## src/rtl/fetch_stage_pkg.sv

```systemverilog
`default_nettype none
// ============================================================================
//  Module      : fetch_stage_pkg
//  Description : Shared definitions for the instruction-fetch stage and the
//                branch unit: pc_mux_select encodings, fetch FSM state
//                encodings, IF/ID entry layout and the default reset PC.
//  Revision    : 1.0 - initial release
// ============================================================================
package fetch_stage_pkg;

    // Default PC after reset (word aligned)
    localparam logic [31:0] RESET_PC_DEFAULT = 32'h0000_0000;

    // Decoder pc_mux_select encoding
    localparam logic [1:0] PCSEL_JR  = 2'b00;
    localparam logic [1:0] PCSEL_BR  = 2'b01;
    localparam logic [1:0] PCSEL_J   = 2'b10;
    localparam logic [1:0] PCSEL_SEQ = 2'b11;

    // Fetch FSM state encodings
    localparam logic [1:0] S_REQ      = 2'd0;
    localparam logic [1:0] S_WAIT_OUT = 2'd1;
    localparam logic [1:0] S_DROP     = 2'd2;
    localparam logic [1:0] S_HALT     = 2'd3;

    // One fetched word together with the address it came from
    typedef struct packed {
        logic [31:0] instr;
        logic [31:0] pc;
    } if_id_t;

    // Force an address onto a word boundary
    function automatic logic [31:0] word_align(input logic [31:0] addr);
        return {addr[31:2], 2'b00};
    endfunction

endpackage
`default_nettype wire

```

## src/rtl/fetch_stage_next_pc_calc.sv

```systemverilog
`default_nettype none
// ============================================================================
//  Module      : next_pc_calc
//  Description : Combinational redirect target generation. Decodes the
//                decoder's pc_mux_select value and reports whether the
//                redirect actually changes control flow.
//  Ports       : redir_valid/sel/taken/pc/imm/iindex/reg - redirect request
//                redirect - effective redirect this cycle
//                target   - new word-aligned PC
//  Revision    : 1.0 - initial release
// ============================================================================
module next_pc_calc
    import fetch_stage_pkg::*;
(
    input  logic        redir_valid,
    input  logic [1:0]  redir_sel,
    input  logic        redir_taken,
    input  logic [31:0] redir_pc,
    input  logic [15:0] redir_imm,
    input  logic [25:0] redir_iindex,
    input  logic [31:0] redir_reg,
    output logic        redirect,
    output logic [31:0] target
);

    logic [31:0] pc4;
    logic [31:0] br_offset;

    assign pc4       = redir_pc + 32'd4;
    assign br_offset = {{14{redir_imm[15]}}, redir_imm, 2'b00};

    always_comb begin
        redirect = 1'b0;
        target   = pc4;
        case (redir_sel)
            PCSEL_JR: begin
                redirect = redir_valid;
                target   = word_align(redir_reg);
            end
            PCSEL_BR: begin
                // A not-taken branch simply continues sequential fetch
                redirect = redir_valid & redir_taken;
                target   = pc4 + br_offset;
            end
            PCSEL_J: begin
                redirect = redir_valid;
                target   = {pc4[31:28], redir_iindex, 2'b00};
            end
            default: begin
                redirect = 1'b0;
                target   = pc4;
            end
        endcase
    end

endmodule
`default_nettype wire

```

## src/rtl/fetch_stage.sv

```systemverilog
`default_nettype none
// ============================================================================
//  Module      : fetch_stage
//  Description : Instruction-fetch stage. Owns the PC, runs the instruction
//                memory request/ready handshake, and holds the fetched word in
//                an IF/ID register (plus a one-entry skid buffer) for the
//                decoder. Accepts redirects and halts on an illegal opcode.
//  Ports       : clk, rst_n (async, active-low)
//                imem_req/addr/ready/rdata - instruction memory handshake
//                id_valid/instr/pc, id_stall - IF/ID interface to decoder
//                redir_*  - redirect request from decoder / branch unit
//                illegal  - decoder illegal flag, halted - fetch stopped
//                stat_fetched/stat_squashed - only with FETCH_STATS_EN
//  Options     : `define FETCH_STATS_EN adds the fetched/squashed counters
//  Revision    : 1.0 - initial release
// ============================================================================
module fetch_stage
    import fetch_stage_pkg::*;
#(
    parameter logic [31:0] RESET_PC = RESET_PC_DEFAULT,
    parameter int          ADDR_W   = 32
) (
    input  logic              clk,
    input  logic              rst_n,
    output logic              imem_req,
    output logic [ADDR_W-1:0] imem_addr,
    input  logic              imem_ready,
    input  logic [31:0]       imem_rdata,
    output logic              id_valid,
    output logic [31:0]       id_instr,
    output logic [ADDR_W-1:0] id_pc,
    input  logic              id_stall,
    input  logic              redir_valid,
    input  logic [1:0]        redir_sel,
    input  logic              redir_taken,
    input  logic [31:0]       redir_pc,
    input  logic [15:0]       redir_imm,
    input  logic [25:0]       redir_iindex,
    input  logic [31:0]       redir_reg,
    input  logic              illegal,
`ifdef FETCH_STATS_EN
    output logic [31:0]       stat_fetched,
    output logic [31:0]       stat_squashed,
`endif
    output logic              halted
);

    localparam logic [ADDR_W-1:0] PC_INIT = {RESET_PC[ADDR_W-1:2], 2'b00};

    logic [1:0]        state, state_n;
    logic [ADDR_W-1:0] pc, pc_n;
    logic [ADDR_W-1:0] drop_target, drop_target_n;
    logic              started;
    logic              halt_pend, halt_pend_n;
    logic              id_valid_n;
    logic [31:0]       id_instr_n;
    logic [ADDR_W-1:0] id_pc_n;
    if_id_t            skid, skid_n;
    logic              fetched_inc, squashed_inc;

    logic              redirect;
    logic [31:0]       target;
    logic              halt_req;
    logic              handshake;
    logic              outstanding;

    next_pc_calc u_next_pc_calc (
        .redir_valid  (redir_valid),
        .redir_sel    (redir_sel),
        .redir_taken  (redir_taken),
        .redir_pc     (redir_pc),
        .redir_imm    (redir_imm),
        .redir_iindex (redir_iindex),
        .redir_reg    (redir_reg),
        .redirect     (redirect),
        .target       (target)
    );

    // 'started' keeps the request low until the first edge after reset release
    assign imem_req    = started & ((state == S_REQ) | (state == S_DROP));
    assign imem_addr   = pc;
    assign handshake   = imem_req & imem_ready;
    assign outstanding = imem_req & ~imem_ready;
    assign halt_req    = id_valid & illegal;
    // A pending halt waits out an outstanding request but already reports halted
    assign halted      = (state == S_HALT) | halt_pend;

    always_comb begin
        state_n       = state;
        pc_n          = pc;
        drop_target_n = drop_target;
        halt_pend_n   = halt_pend;
        id_valid_n    = id_valid;
        id_instr_n    = id_instr;
        id_pc_n       = id_pc;
        skid_n        = skid;
        fetched_inc   = 1'b0;
        squashed_inc  = 1'b0;
        case (state)
            S_REQ: begin
                if (halt_req) begin
                    // id_* are left alone so the offending instruction stays visible
                    if (outstanding) begin
                        halt_pend_n = 1'b1;
                        state_n     = S_DROP;
                    end else begin
                        squashed_inc = handshake;
                        state_n      = S_HALT;
                    end
                end else if (redirect) begin
                    id_valid_n = 1'b0;
                    if (outstanding) begin
                        drop_target_n = target;
                        state_n       = S_DROP;
                    end else begin
                        pc_n         = target;
                        squashed_inc = handshake;
                    end
                end else if (handshake) begin
                    pc_n = pc + ADDR_W'(4);
                    if (!id_valid || !id_stall) begin
                        id_valid_n  = 1'b1;
                        id_instr_n  = imem_rdata;
                        id_pc_n     = pc;
                        fetched_inc = 1'b1;
                    end else begin
                        skid_n  = '{instr: imem_rdata, pc: pc};
                        state_n = S_WAIT_OUT;
                    end
                end else if (id_valid && !id_stall) begin
                    id_valid_n = 1'b0;
                end
            end
            S_WAIT_OUT: begin
                if (halt_req) begin
                    state_n = S_HALT;
                end else if (redirect) begin
                    id_valid_n   = 1'b0;
                    pc_n         = target;
                    squashed_inc = 1'b1;
                    state_n      = S_REQ;
                end else if (!id_stall) begin
                    id_valid_n  = 1'b1;
                    id_instr_n  = skid.instr;
                    id_pc_n     = skid.pc;
                    fetched_inc = 1'b1;
                    state_n     = S_REQ;
                end
            end
            S_DROP: begin
                if (halt_pend) begin
                    if (imem_ready) begin
                        squashed_inc = 1'b1;
                        state_n      = S_HALT;
                    end
                end else begin
                    if (redirect) begin
                        id_valid_n = 1'b0;
                    end
                    if (imem_ready) begin
                        // A redirect arriving now supersedes the stored one
                        pc_n         = redirect ? target : drop_target;
                        squashed_inc = 1'b1;
                        state_n      = S_REQ;
                    end else if (redirect) begin
                        drop_target_n = target;
                    end
                end
            end
            default: begin
                state_n = S_HALT;
            end
        endcase
    end

    always_ff @(posedge clk or negedge rst_n) begin
        if (!rst_n) begin
            state       <= S_REQ;
            pc          <= PC_INIT;
            drop_target <= PC_INIT;
            started     <= 1'b0;
            halt_pend   <= 1'b0;
            id_valid    <= 1'b0;
            id_instr    <= 32'd0;
            id_pc       <= '0;
            skid        <= '0;
        end else begin
            state       <= state_n;
            pc          <= pc_n;
            drop_target <= drop_target_n;
            started     <= 1'b1;
            halt_pend   <= halt_pend_n;
            id_valid    <= id_valid_n;
            id_instr    <= id_instr_n;
            id_pc       <= id_pc_n;
            skid        <= skid_n;
        end
    end

`ifdef FETCH_STATS_EN
    always_ff @(posedge clk or negedge rst_n) begin
        if (!rst_n) begin
            stat_fetched  <= 32'd0;
            stat_squashed <= 32'd0;
        end else begin
            if (fetched_inc) begin
                stat_fetched <= stat_fetched + 32'd1;
            end
            if (squashed_inc) begin
                stat_squashed <= stat_squashed + 32'd1;
            end
        end
    end
`else
    logic unused_stat_events;
    assign unused_stat_events = fetched_inc ^ squashed_inc;
`endif

endmodule
`default_nettype wire

```

## config.mk

```make
export PLATFORM = ihp-sg13g2
export DESIGN_NAME = fetch_stage
export DESIGN_NICKNAME = d
export VERILOG_FILES = /design/src/rtl/fetch_stage_pkg.sv /design/src/rtl/fetch_stage_next_pc_calc.sv /design/src/rtl/fetch_stage.sv
export SDC_FILE = /design/constraint.sdc
export NUM_CORES = 1
export LEC_CHECK = 0
export BUFFER_PORTS_ARGS = -buffer_cell sg13g2_buf_4
export CORE_MARGIN = 22
export CORE_UTILIZATION = 40
export DETAILED_ROUTE_END_ITERATION = 6
export MAX_ROUTING_LAYER = Metal4
export PLACE_DENSITY_LB_ADDON = 0.3
export SETUP_SLACK_MARGIN = 0.4
export SYNTH_ARGS = -nofsm -noshare
export SYNTH_HDL_FRONTEND = slang
export SYNTH_SLANG_ARGS = --single-unit
```

## constraint.sdc

```tcl
create_clock -name clk -period 2.5 [get_ports clk]
set_clock_uncertainty 0.2 [all_clocks]
set_input_delay 0 -clock clk [delete_from_list [all_inputs] [get_ports clk]]
set_output_delay 0 -clock clk [all_outputs]
set_load 0.05 [all_outputs]
```

==> results of run 1 <==
per-stage QoR:
step                      worst slack (ns)   util  area [µm²]  hold WS [ns]
final                                0.357  0.539       33700        0.0205
after global routing                 0.236  0.539       33700      0.000333
after CTS                            0.373  0.529       33100      0.000187
after detailed placement           0.00745  0.459       28700      0.000912
after global placement              0.0879  0.459       28700       0.00617
after floorplan                      0.293      -       25400        -0.103
flip-flops by register name, indices dropped and copies added (netlist names):
register / cells
state: 2
id_instr: 32
drop_target: 32
id_pc: 32
imem_addr: 32
halt_pend: 1
started: 1
skid: 64
id_valid: 1
cells by family (layout without fill, tap and decap cells):
group                     after synthesis  count (layout)  synth area share
muxes                                  83              83            0.0631
other                                   1               1          0.000288
AOI/OAI and AO/OA                     488             488             0.192
and+or+nand+nor                       661             661             0.229
xor gates and xnor gates               75              75            0.0432
buffers and inverters                 282             828            0.0887
DFF                                   197             197             0.383
where the power goes:
group	internal (mW)	switching (mW)
Clock	1.91	0.974
Combinational	2.49	3.87
Sequential	6.25	0.610
layout make-up:
class	instances	share of cell area
Multi-Input combinational cell	1307	0.397
Sequential cell	197	0.287
Timing Repair Buffer	716	0.261
Clock buffer	50	0.0448
Inverter	57	0.00926
Clock inverter	5	0.000807
Tie cell	1	0.000215
metal layers:
metal | part of all wire | vias up | wire, µm | GRT usage
Metal4 | 0.045 | 0 | 3000 | 0.00470
Metal5 | 0 | - | 0 | -
Metal1 | - | 7404 | - | -
Metal3 | 0.47 | 445 | 31600 | 0.168
Metal2 | 0.49 | 6790 | 32600 | 0.229
what timing repair did:
item / 4_1_cts / 5_1_grt
pin swaps: 10 / 66
resized for setup: 5 / 55
hold buffers: 167 / 0
setup buffers: 16 / 46
endpoints found under the setup margin: 17 / 66
endpoints found under the hold margin: 183 / 0
worst reg2reg max path: cells and delay by family (launching register included):
family | cells | stage delay (ns)
xor+xnor | 1 | 0.15
buf+inv | 1 | 0.11
simple gates | 8 | 1.12
flops | 1 | 0.18
compound gates | 2 | 0.23
final timing paths:
check                      depth (start not counted)       startpoint         endpoint
min                                                5     redir_reg[7]     imem_addr[7]
max                                               12     imem_addr[4]    imem_addr[23]
min reg2reg                                        2  drop_target[15]  drop_target[15]
max reg2reg                                       12     imem_addr[4]    imem_addr[23]
max in group asynchronous                          6            rst_n        id_pc[20]
min in group asynchronous                          3            rst_n        halt_pend
Yosys cell counts (9+ instances only):
library cell and instances:
a21o_1 28, a21oi_1 204, a221oi_1 42, a22oi_1 48
and2_1 89, and3_1 13, and4_1 14, buf_1 180
buf_2 25, buf_4 9, buf_8 11, dfrbpq_1 197
inv_1 57, mux2_1 78, nand2_1 140, nand2b_1 29
nand3_1 55, nand4_1 39, nor2_1 184, nor2b_1 9
nor3_1 35, nor4_1 14, o21ai_1 166, or2_1 19
xnor2_1 50, xor2_1 25
cell usage in the layout (no fill, tap or decap), types with 10 or more instances in the layout:
| cell | count |
|---|---|
| nand3_1 | 55 |
| buf_4 | 247 |
| o21ai_1 | 166 |
| a21oi_1 | 203 |
| nand2b_1 | 29 |
| nor4_1 | 10 |
| and2_1 | 88 |
| nand2_1 | 135 |
| a22oi_1 | 48 |
| xnor2_1 | 50 |
| buf_1 | 259 |
| buf_8 | 40 |
| or2_1 | 19 |
| mux2_1 | 78 |
| and3_1 | 12 |
| nand4_1 | 39 |
| dlygate4sd3_1 | 164 |
| a21o_1 | 28 |
| a221oi_1 | 42 |
| xor2_1 | 25 |
| nor2_1 | 178 |
| inv_1 | 61 |
| buf_16 | 19 |
| and4_1 | 11 |
| buf_2 | 34 |
| dfrbpq_1 | 189 |
| nor3_1 | 33 |
==> metrics, run 1 <==
wire length per cell=28.8 µm; fill cell count=3,457; Seq. cell area=9670 µm²; Starting Density=0.403; placed insts=2,049; post-route ant nets=0; Max Cap Viol=0; sequential share of the synthesized area=0.383; post-synthesis register bit count=197; die height=295 µm; Tap Count=0; Worst-path clk slew=0.03 ns; ratio of cells with drive above 1 in the final layout=0.166; Worst Setup Start Kind=register; Worst Hold Class=in2reg; Tot Pwr=16.1 mW; vias per cell=6.27; die outline area=87,000 µm²; area growth from synthesis to layout=33.9%; largest net degree at the start of global routing=17; worst path required time=2.52 ns; Worst-Margin Slew=0.399 ns; DRC=0; Worst EP arrival=2.16 ns; clk buf depth=3; total CTS buffers=49; final std cells w/o fill=2,333; setup TNS=0 ns; Nets=2,476; Worst Path Buf+Inv=1; synthesized area=25,200 µm²; post-synth cell types=36; placed wire-length estimate=52,200 µm; vias=14,639; delay-heaviest family, CP=simple AND/OR/NAND/NOR gates; max-fanout violation count=1; Synth area leaders=dfrbpq_1 38%, a21oi_1 7.4%, o21ai_1 6.0%; Detailed Route Iter0 Violations=806; post-synth top area cell=dfrbpq_1; Die Width=295 µm; initial antenna violation count=0; Ant. Diodes=0; violated checks=fanout limit; Max FO, Critical Path=4; GP Congestion=0.666; # rows=66; CTS tree=built; first-pass GRT wire length=101,000 µm; critical path cell sequence=and4_2 -> nand4_1 -> buf_4 -> nor2_2 -> and4_1 -> nand3_1 -> nor2_2 -> nand2_1 -> xnor2_1 -> a221oi_1 -> and3_1 -> a221oi_1; Slew headroom=0.841; GRT overflow=0; H-tree depth=5; top-area cell type share of the netlist area=0.383; critical path's largest stage delay=0.19 ns; Total Wirelength=67,300 µm; syn avg cell area=14.1 µm²; worst setup path class=reg2reg; reg2reg setup slack=0.36 ns; f_max=467 MHz; vias in the first global route=14,953; Slew Viols, Final=0; status=finished, violations left; CP endpoint kind=register; final setup fails=0; CTS Sinks=197; Global Route Usage Sum=0.137; endpoints failing hold=0; Boundary Pins=246; Post-Syn Instances=1,787; Pwr Density=478 nW/µm²; drt pass-1 iters=4; peak supply drop=12.6 mV; RSZ-0062 raised after global routing=true; Synth Flop Type=dfrbpq_1; Yosys warning total=1; Tcrit/Tclk final=0.857; Period minus WS final=2.14 ns; cell leakage power=2070 nW; Core Area=62,500 µm²; Mapped Nets=1,934; worst skew pair latency=0.37 ns; clock tree root buffer cell=buf_8; slowest stage cell on the critical path=and4_2; PortBufs=243; Multi-input gate area=13,400 µm²
No activity file was read; power rests on OpenSTA's default activity.
==> run 2, diff against run 1 <==
- CORE_UTILIZATION: 40 -> 30
- CTS_CLUSTER_DIAMETER: default -> 120
==> metrics, run 2 (synthesized netlist as in run 1, its figures left out) <==
cell leakage power=3330 nW (+61%); worst path required time=2.45 ns (-0.07 ns); clock tree root buffer cell=buf_16; Worst Path Buf+Inv=4 (+3); Detailed Route Iter0 Violations=775 (-3.8%); Worst Setup Start Kind=register; CP most frequent cell=buf_2; endpoints failing hold=0 (unchanged); Worst-Margin Slew=0.422 ns (+0.0232 ns); max reg flops=64 (unchanged); violated checks=fanout limit; clk buf depth=3 (unchanged); Total Wirelength=70,100 µm (+4.2%); largest reg by FF count=skid; FF-to-FF Start=imem_addr[4]; Sw Share=0.331 (-0.00817); critical path cell sequence=and4_2 -> nand4_1 -> buf_2 -> buf_2 -> nor2_2 -> and4_1 -> nand3_1 -> buf_1 -> nor2_2 -> buf_2 -> nand2_1 -> xor2_1 -> a21oi_1 -> a21oi_1 -> a221oi_1; Max FO, Critical Path=4 (unchanged); Metal3 Wirelength=34,400 µm (+8.8%); Worst Hold Class=in2reg; critical path depth=15 (+3); Pwr Density=510 nW/µm² (+6.7%); Max Cap Viol=0 (unchanged); CTS tree=built; critical path endpoint=imem_addr[18]; r2r worst-path depth=15 (+3); Tcrit/Tclk final=0.873 (+0.0160); delay-heaviest family, CP=simple AND/OR/NAND/NOR gates; Seq. cell area=9660 µm² (about the same); worst setup path class=reg2reg; placed cell area=28,800 µm² (+0.56%); CTS Sinks=197 (unchanged); worst r2r dst=imem_addr[18]; vias in the first global route=14,691 (-1.8%); reg2reg setup slack=0.32 ns (-0.04 ns); post-route ant nets=0 (unchanged); commonest non-fill, non-tap cell in the layout=buf_1; min setup slack post-route=0.317 ns (-0.0399 ns); Core Area=83,200 µm² (+33%); Boundary Pins=246 (unchanged); largest net degree at the start of global routing=17 (unchanged); vias=14,437 (-1.4%); GRT overflow=0 (unchanged); Multi-input gate area=13,500 µm² (+0.60%); Ant. Diodes=0 (unchanged); CP endpoint kind=register; Worst-path clk slew=0.02 ns (about the same); final setup fails=0 (unchanged); die height=334 µm (+13%); Setup crit start=imem_addr[4]; cell area after layout=33,900 µm² (+0.44%); Tap Count=0 (unchanged); initial antenna violation count=0 (unchanged); DRC=0 (unchanged); fill cell count=5,160 (+49%); wire length per cell=30.3 µm (+5.2%); Setup WS pre-CTS=-0.0163 ns (-0.0237 ns); drt pass-1 iters=5 (+1); Global Route Usage Sum=0.110 (-0.0263); Die Width=334 µm (+13%); Comb pwr share=0.369 (-0.026); commonest cells after routing, fill and taps aside=297 x buf_1, 245 x buf_4, 201 x a21oi_1; Metal2 WL=33,700 µm (+3.4%); Nets=2,452 (-0.97%); PortBufs=243 (unchanged); peak supply drop=8.52 mV (-32%); die outline area=111,000 µm² (+28%); part of the power in registers=0.399 (-0.027); GP Congestion=0.703 (+5.6%); vias per cell=6.25 (-0.40%); worst skew pair latency=0.29 ns (-0.08 ns); # rows=76 (+15%); status=finished, violations left; DR top layer=Metal4; P_int=11.6 mW (+8.5%); Worst EP arrival=2.13 ns (-0.03 ns); critical path's largest stage delay=0.19 ns (about the same); f_max=458 MHz (-1.8%); ratio of cells with drive above 1 in the final layout=0.173 (+0.00728); Slew headroom=0.832 (-0.00924); RSZ-0062 raised after global routing=true; NetSw=5.71 mW (+4.6%); placed wire-length estimate=55,900 µm (+7.1%); Slew Viols, Final=0 (unchanged); max-fanout violation count=1 (unchanged); slowest stage cell on the critical path=and4_2; Starting Density=0.303 (-0.100); total CTS buffers=49 (unchanged); H-tree depth=5 (unchanged); Core Util, Final=0.407 (-0.132); first-pass GRT wire length=104,000 µm (+2.5%); clock power share=0.233 (+0.054); Period minus WS final=2.18 ns (+0.0399 ns); routed wl Metal4=1920 µm (-36%); area growth from synthesis to layout=34.5%
run 2: cell count changes in the layout (fill, tap and decap cells not counted), moves of 4 or more:
cell / previous run / this run
buf_1: 259 / 297
buf_16: 19 / 52
buf_2: 34 / 30
buf_8: 40 / 12
dlygate4sd3_1: 164 / 106
run 2: cell type report:
class / instances / area share
Multi-Input combinational cell: 1307 / 0.398
Sequential cell: 197 / 0.285
Timing Repair Buffer: 692 / 0.240
Clock buffer: 51 / 0.0661
Inverter: 57 / 0.00932
Clock inverter: 5 / 0.000804
Tie cell: 1 / 0.000214
run 2: routing by layer:
layer,GRT usage,up-vias
Metal5,-,-
Metal4,0.00225,0
Metal3,0.143,289
Metal2,0.178,6790
Metal1,-,7358
run 2: worst min-delay path by stage:
stage / from / endpoint / slack [ns] / depth (start not counted)
after floorplan: rst_n / drop_target[0] / -0.10 / 0
after detailed placement: imem_rdata[26] / skid[58] / 0.004 / 2
final: redir_iindex[23] / drop_target[25] / 0.02 / 6
after CTS: redir_pc[23] / drop_target[23] / 0.002 / 5
after global placement: imem_rdata[27] / skid[59] / 0.007 / 2
after global routing: redir_imm[8] / drop_target[12] / 0.03 / 6
run 2: power by group through the flow:
stage,sequential [mW],clock (mW),combinational [mW]
global route,7.00,4.19,6.92
finish,6.88,4.02,6.36
global placement,6.89,0,6.06
floorplan,7.86,0,2.85
CTS,6.89,4.06,6.32
detailed placement,6.92,0,6.10
run 2: metrics by stage:
| stage | power, mW | hold slack [ns] | setup TNS, ns | std cells |
|---|---|---|---|---|
| finish | 17.3 | 0.0165 | 0 | 2310 |
| global route | 18.1 | 0.0261 | 0 | 2310 |
| CTS | 17.3 | 0.00203 | 0 | 2246 |
| detailed placement | 13.0 | 0.00432 | -0.0213 | 2067 |
| global placement | 13.0 | 0.00680 | 0 | 2067 |
| floorplan | 10.7 | -0.103 | 0 | 1787 |
run 2: worst reg2reg max path, stage delays in order (launching register included):
cell and delay, ns:
dfrbpq_2 0.18, and4_2 0.19, nand4_1 0.09, buf_2 0.11
buf_2 0.08, nor2_2 0.07, and4_1 0.18, nand3_1 0.13
buf_1 0.11, nor2_2 0.07, buf_2 0.12, nand2_1 0.08
xor2_1 0.12, a21oi_1 0.10, a21oi_1 0.08, a221oi_1 0.14
run 2: timing repair:
item                                   CTS  global route
hold buffers                           106             1
setup endpoints to repair               22            40
pin swaps                               17            99
endpoints found under the hold margin  148             2
setup buffers                           17            63
resized for setup                       10            65
==> run 3, diff against run 2 <==
- CTS_CLUSTER_DIAMETER: 120 -> 60
- clock period: 2.5 -> 1.9 ns (I/O delays scaled with it)
==> metrics, run 3 (synthesized netlist as in run 1, its figures left out) <==
Core Area=83,200 µm² (unchanged); slowest stage cell on the critical path=nor4_2; Nets=2,695 (+9.9%); Slew headroom=0.828 (-0.00340); violated checks=fanout limit, setup timing; die height=334 µm (unchanged); CP endpoint kind=register; die outline area=111,000 µm² (unchanged); final setup fails=45 (+45); GR peak layer=Metal2; Metal2 Track Usage GR=0.188 (+0.0100); Detailed Route Iter0 Violations=789 (+1.8%); worst setup path class=in2reg; Metal4 Use GR=0.00473 (+0.00248); total CTS buffers=49 (unchanged); post-route ant nets=0 (unchanged); vias=15,347 (+6.3%); peak supply drop=8.67 mV (+1.8%); Die Width=334 µm (unchanged); critical path cell sequence=buf_16 -> nand4_1 -> buf_2 -> buf_8 -> nor4_2 -> o21ai_1 -> buf_1 -> a22oi_1 -> buf_1 -> buf_1 -> a221oi_1 -> buf_2 -> o21ai_1 -> buf_8 -> buf_8 -> and3_1 -> buf_2 -> nor3_2 -> nand3b_1 -> buf_4 -> o21ai_1; FF-to-FF Start=imem_addr[5]; clock tree root buffer cell=buf_16; GRT overflow=0 (unchanged); Boundary Pins=246 (unchanged); min setup slack post-route=-0.246 ns (-0.563 ns); Period minus WS final=2.15 ns; Worst Hold Class=in2reg; delay-heaviest family, CP=buffers and inverters; Setup crit start=redir_pc[8]; largest reg by FF count=skid; max-fanout violation count=1 (unchanged); Tap Count=0 (unchanged); CTS tree=built; worst skew pair latency=0.29 ns (about the same); initial antenna violation count=0 (unchanged); ratio of cells with drive above 1 in the final layout=0.217 (+0.0441); commonest non-fill, non-tap cell in the layout=buf_1; endpoints failing hold=0 (unchanged); H-tree depth=5 (unchanged); Worst EP arrival=2.09 ns (-0.04 ns); Worst Path Buf+Inv=11 (+7); Total Wirelength=73,300 µm (+4.6%); cell area after layout=36,800 µm² (+8.7%); critical path's largest stage delay=0.17 ns (-0.02 ns); f_max=466 MHz; status=finished, violations left; # rows=76 (unchanged); vias per cell=6.01 (-3.9%); largest net degree at the start of global routing=17 (unchanged); Slew Viols, Final=0 (unchanged); placed wire-length estimate=58,000 µm (+3.7%); area growth from synthesis to layout=46.2%; Max Cap Viol=0 (unchanged); hold_sp=redir_sel[1]; placed cell area=30,700 µm² (+6.4%); DRC=0 (unchanged); Worst Setup Start Kind=input pin; CTS Sinks=197 (unchanged); max reg flops=64 (unchanged); Max FO, Critical Path=6 (+2); GP Congestion=0.693 (-1.5%); Tot Pwr=23.8 mW (+38%); drt pass-1 iters=5 (unchanged); RSZ-0062 raised after global routing=true; PortBufs=243 (unchanged); Setup WS pre-CTS=-0.530 ns (-0.514 ns); worst path required time=1.84 ns (-0.61 ns); clk buf depth=3 (unchanged); Worst-path clk slew=0.02 ns (about the same); first-pass GRT wire length=109,000 µm (+5.3%); GRT Metal3 Usage=0.145 (+0.00202); commonest cells after routing, fill and taps aside=434 x buf_1, 267 x buf_4, 189 x a21oi_1, 189 x dfrbpq_1, 172 x nor2_1; Tcrit/Tclk final=1.13; Ant. Diodes=0 (unchanged); Worst-Margin Slew=0.430 ns (+0.00851 ns); Starting Density=0.303 (unchanged); Global Route Usage Sum=0.115 (+0.00462); Pwr Density=646 nW/µm² (+27%); cell leakage power=3200 nW (-3.9%); vias in the first global route=15,746 (+7.2%); wire length per cell=28.7 µm (-5.4%)
## run 3: cell types whose count changed in the layout (fill, tap and decap cells not counted), sizes merged
cell         previous run  this run
buf                   636       889
dlygate4sd1             0         1
dlygate4sd2             1         3
dlygate4sd3           106        94
## run 3: report_power, final
| part | total [mW] | internal [mW] | switching [mW] |
|---|---|---|---|
| logic | 9.52 | 4.03 | 5.49 |
| registers | 8.96 | 8.24 | 0.722 |
| clock network | 5.29 | 3.76 | 1.52 |
## run 3: cell type report
type                       count  area, µm²
clock buffer                  52       2240
clock inverter                 5       27.2
fill                        5004      46300
inverter                      57        323
multi-input combinational   1307      13700
sequential                   197       9670
tie                            1       7.26
timing repair buffer         935      10900
## run 3: timing repair
item	4_1_cts	5_1_grt
gates resized for setup	79	163
hold endpoints to repair	160	0
endpoints found under the setup margin	184	194
setup buffers	59	57
hold buffers	98	0
pin swaps	81	79
## run 3: worst register-to-register path, delay by kind of cell, from the launching register on
family | cells | stage delay, ns
buffers and inverters | 4 | 0.47
AND/OR/NAND/NOR | 7 | 0.79
multiplexers | 1 | 0.15
flip-flops | 1 | 0.18
AO/OA/AOI/OAI | 1 | 0.10
XOR/XNOR | 1 | 0.07
## run 3: through the flow
stage	cells	hold WS, ns	util	TNS (ns)
floorplan	1787	-0.103	-	-5.35
global placement	2283	0.00508	0.369	-15.85
detailed placement	2283	0.00387	0.369	-18.25
CTS	2497	0.000672	0.426	-5.23
global route	2554	0.0313	0.443	-13.34
finish	2554	0.0242	0.443	-6.79
## run 3: layer usage
metal   wire length, µm  up-vias  share of wire
Metal4             2930        0          0.040
Metal1                -     7856              -
Metal3            34900      375           0.48
Metal2            35400     7116           0.48
Metal5                0        -              0
## run 3: worst paths after layout
check / cells past startpoint / to / slack, ns
max: 21 / imem_addr[25] / -0.25
min: 6 / drop_target[12] / 0.02
max reg2reg: 14 / imem_addr[28] / -0.16
min reg2reg: 2 / drop_target[8] / 0.08
max in group asynchronous: 5 / id_pc[15] / 0.72
min in group asynchronous: 2 / id_instr[29] / 0.11
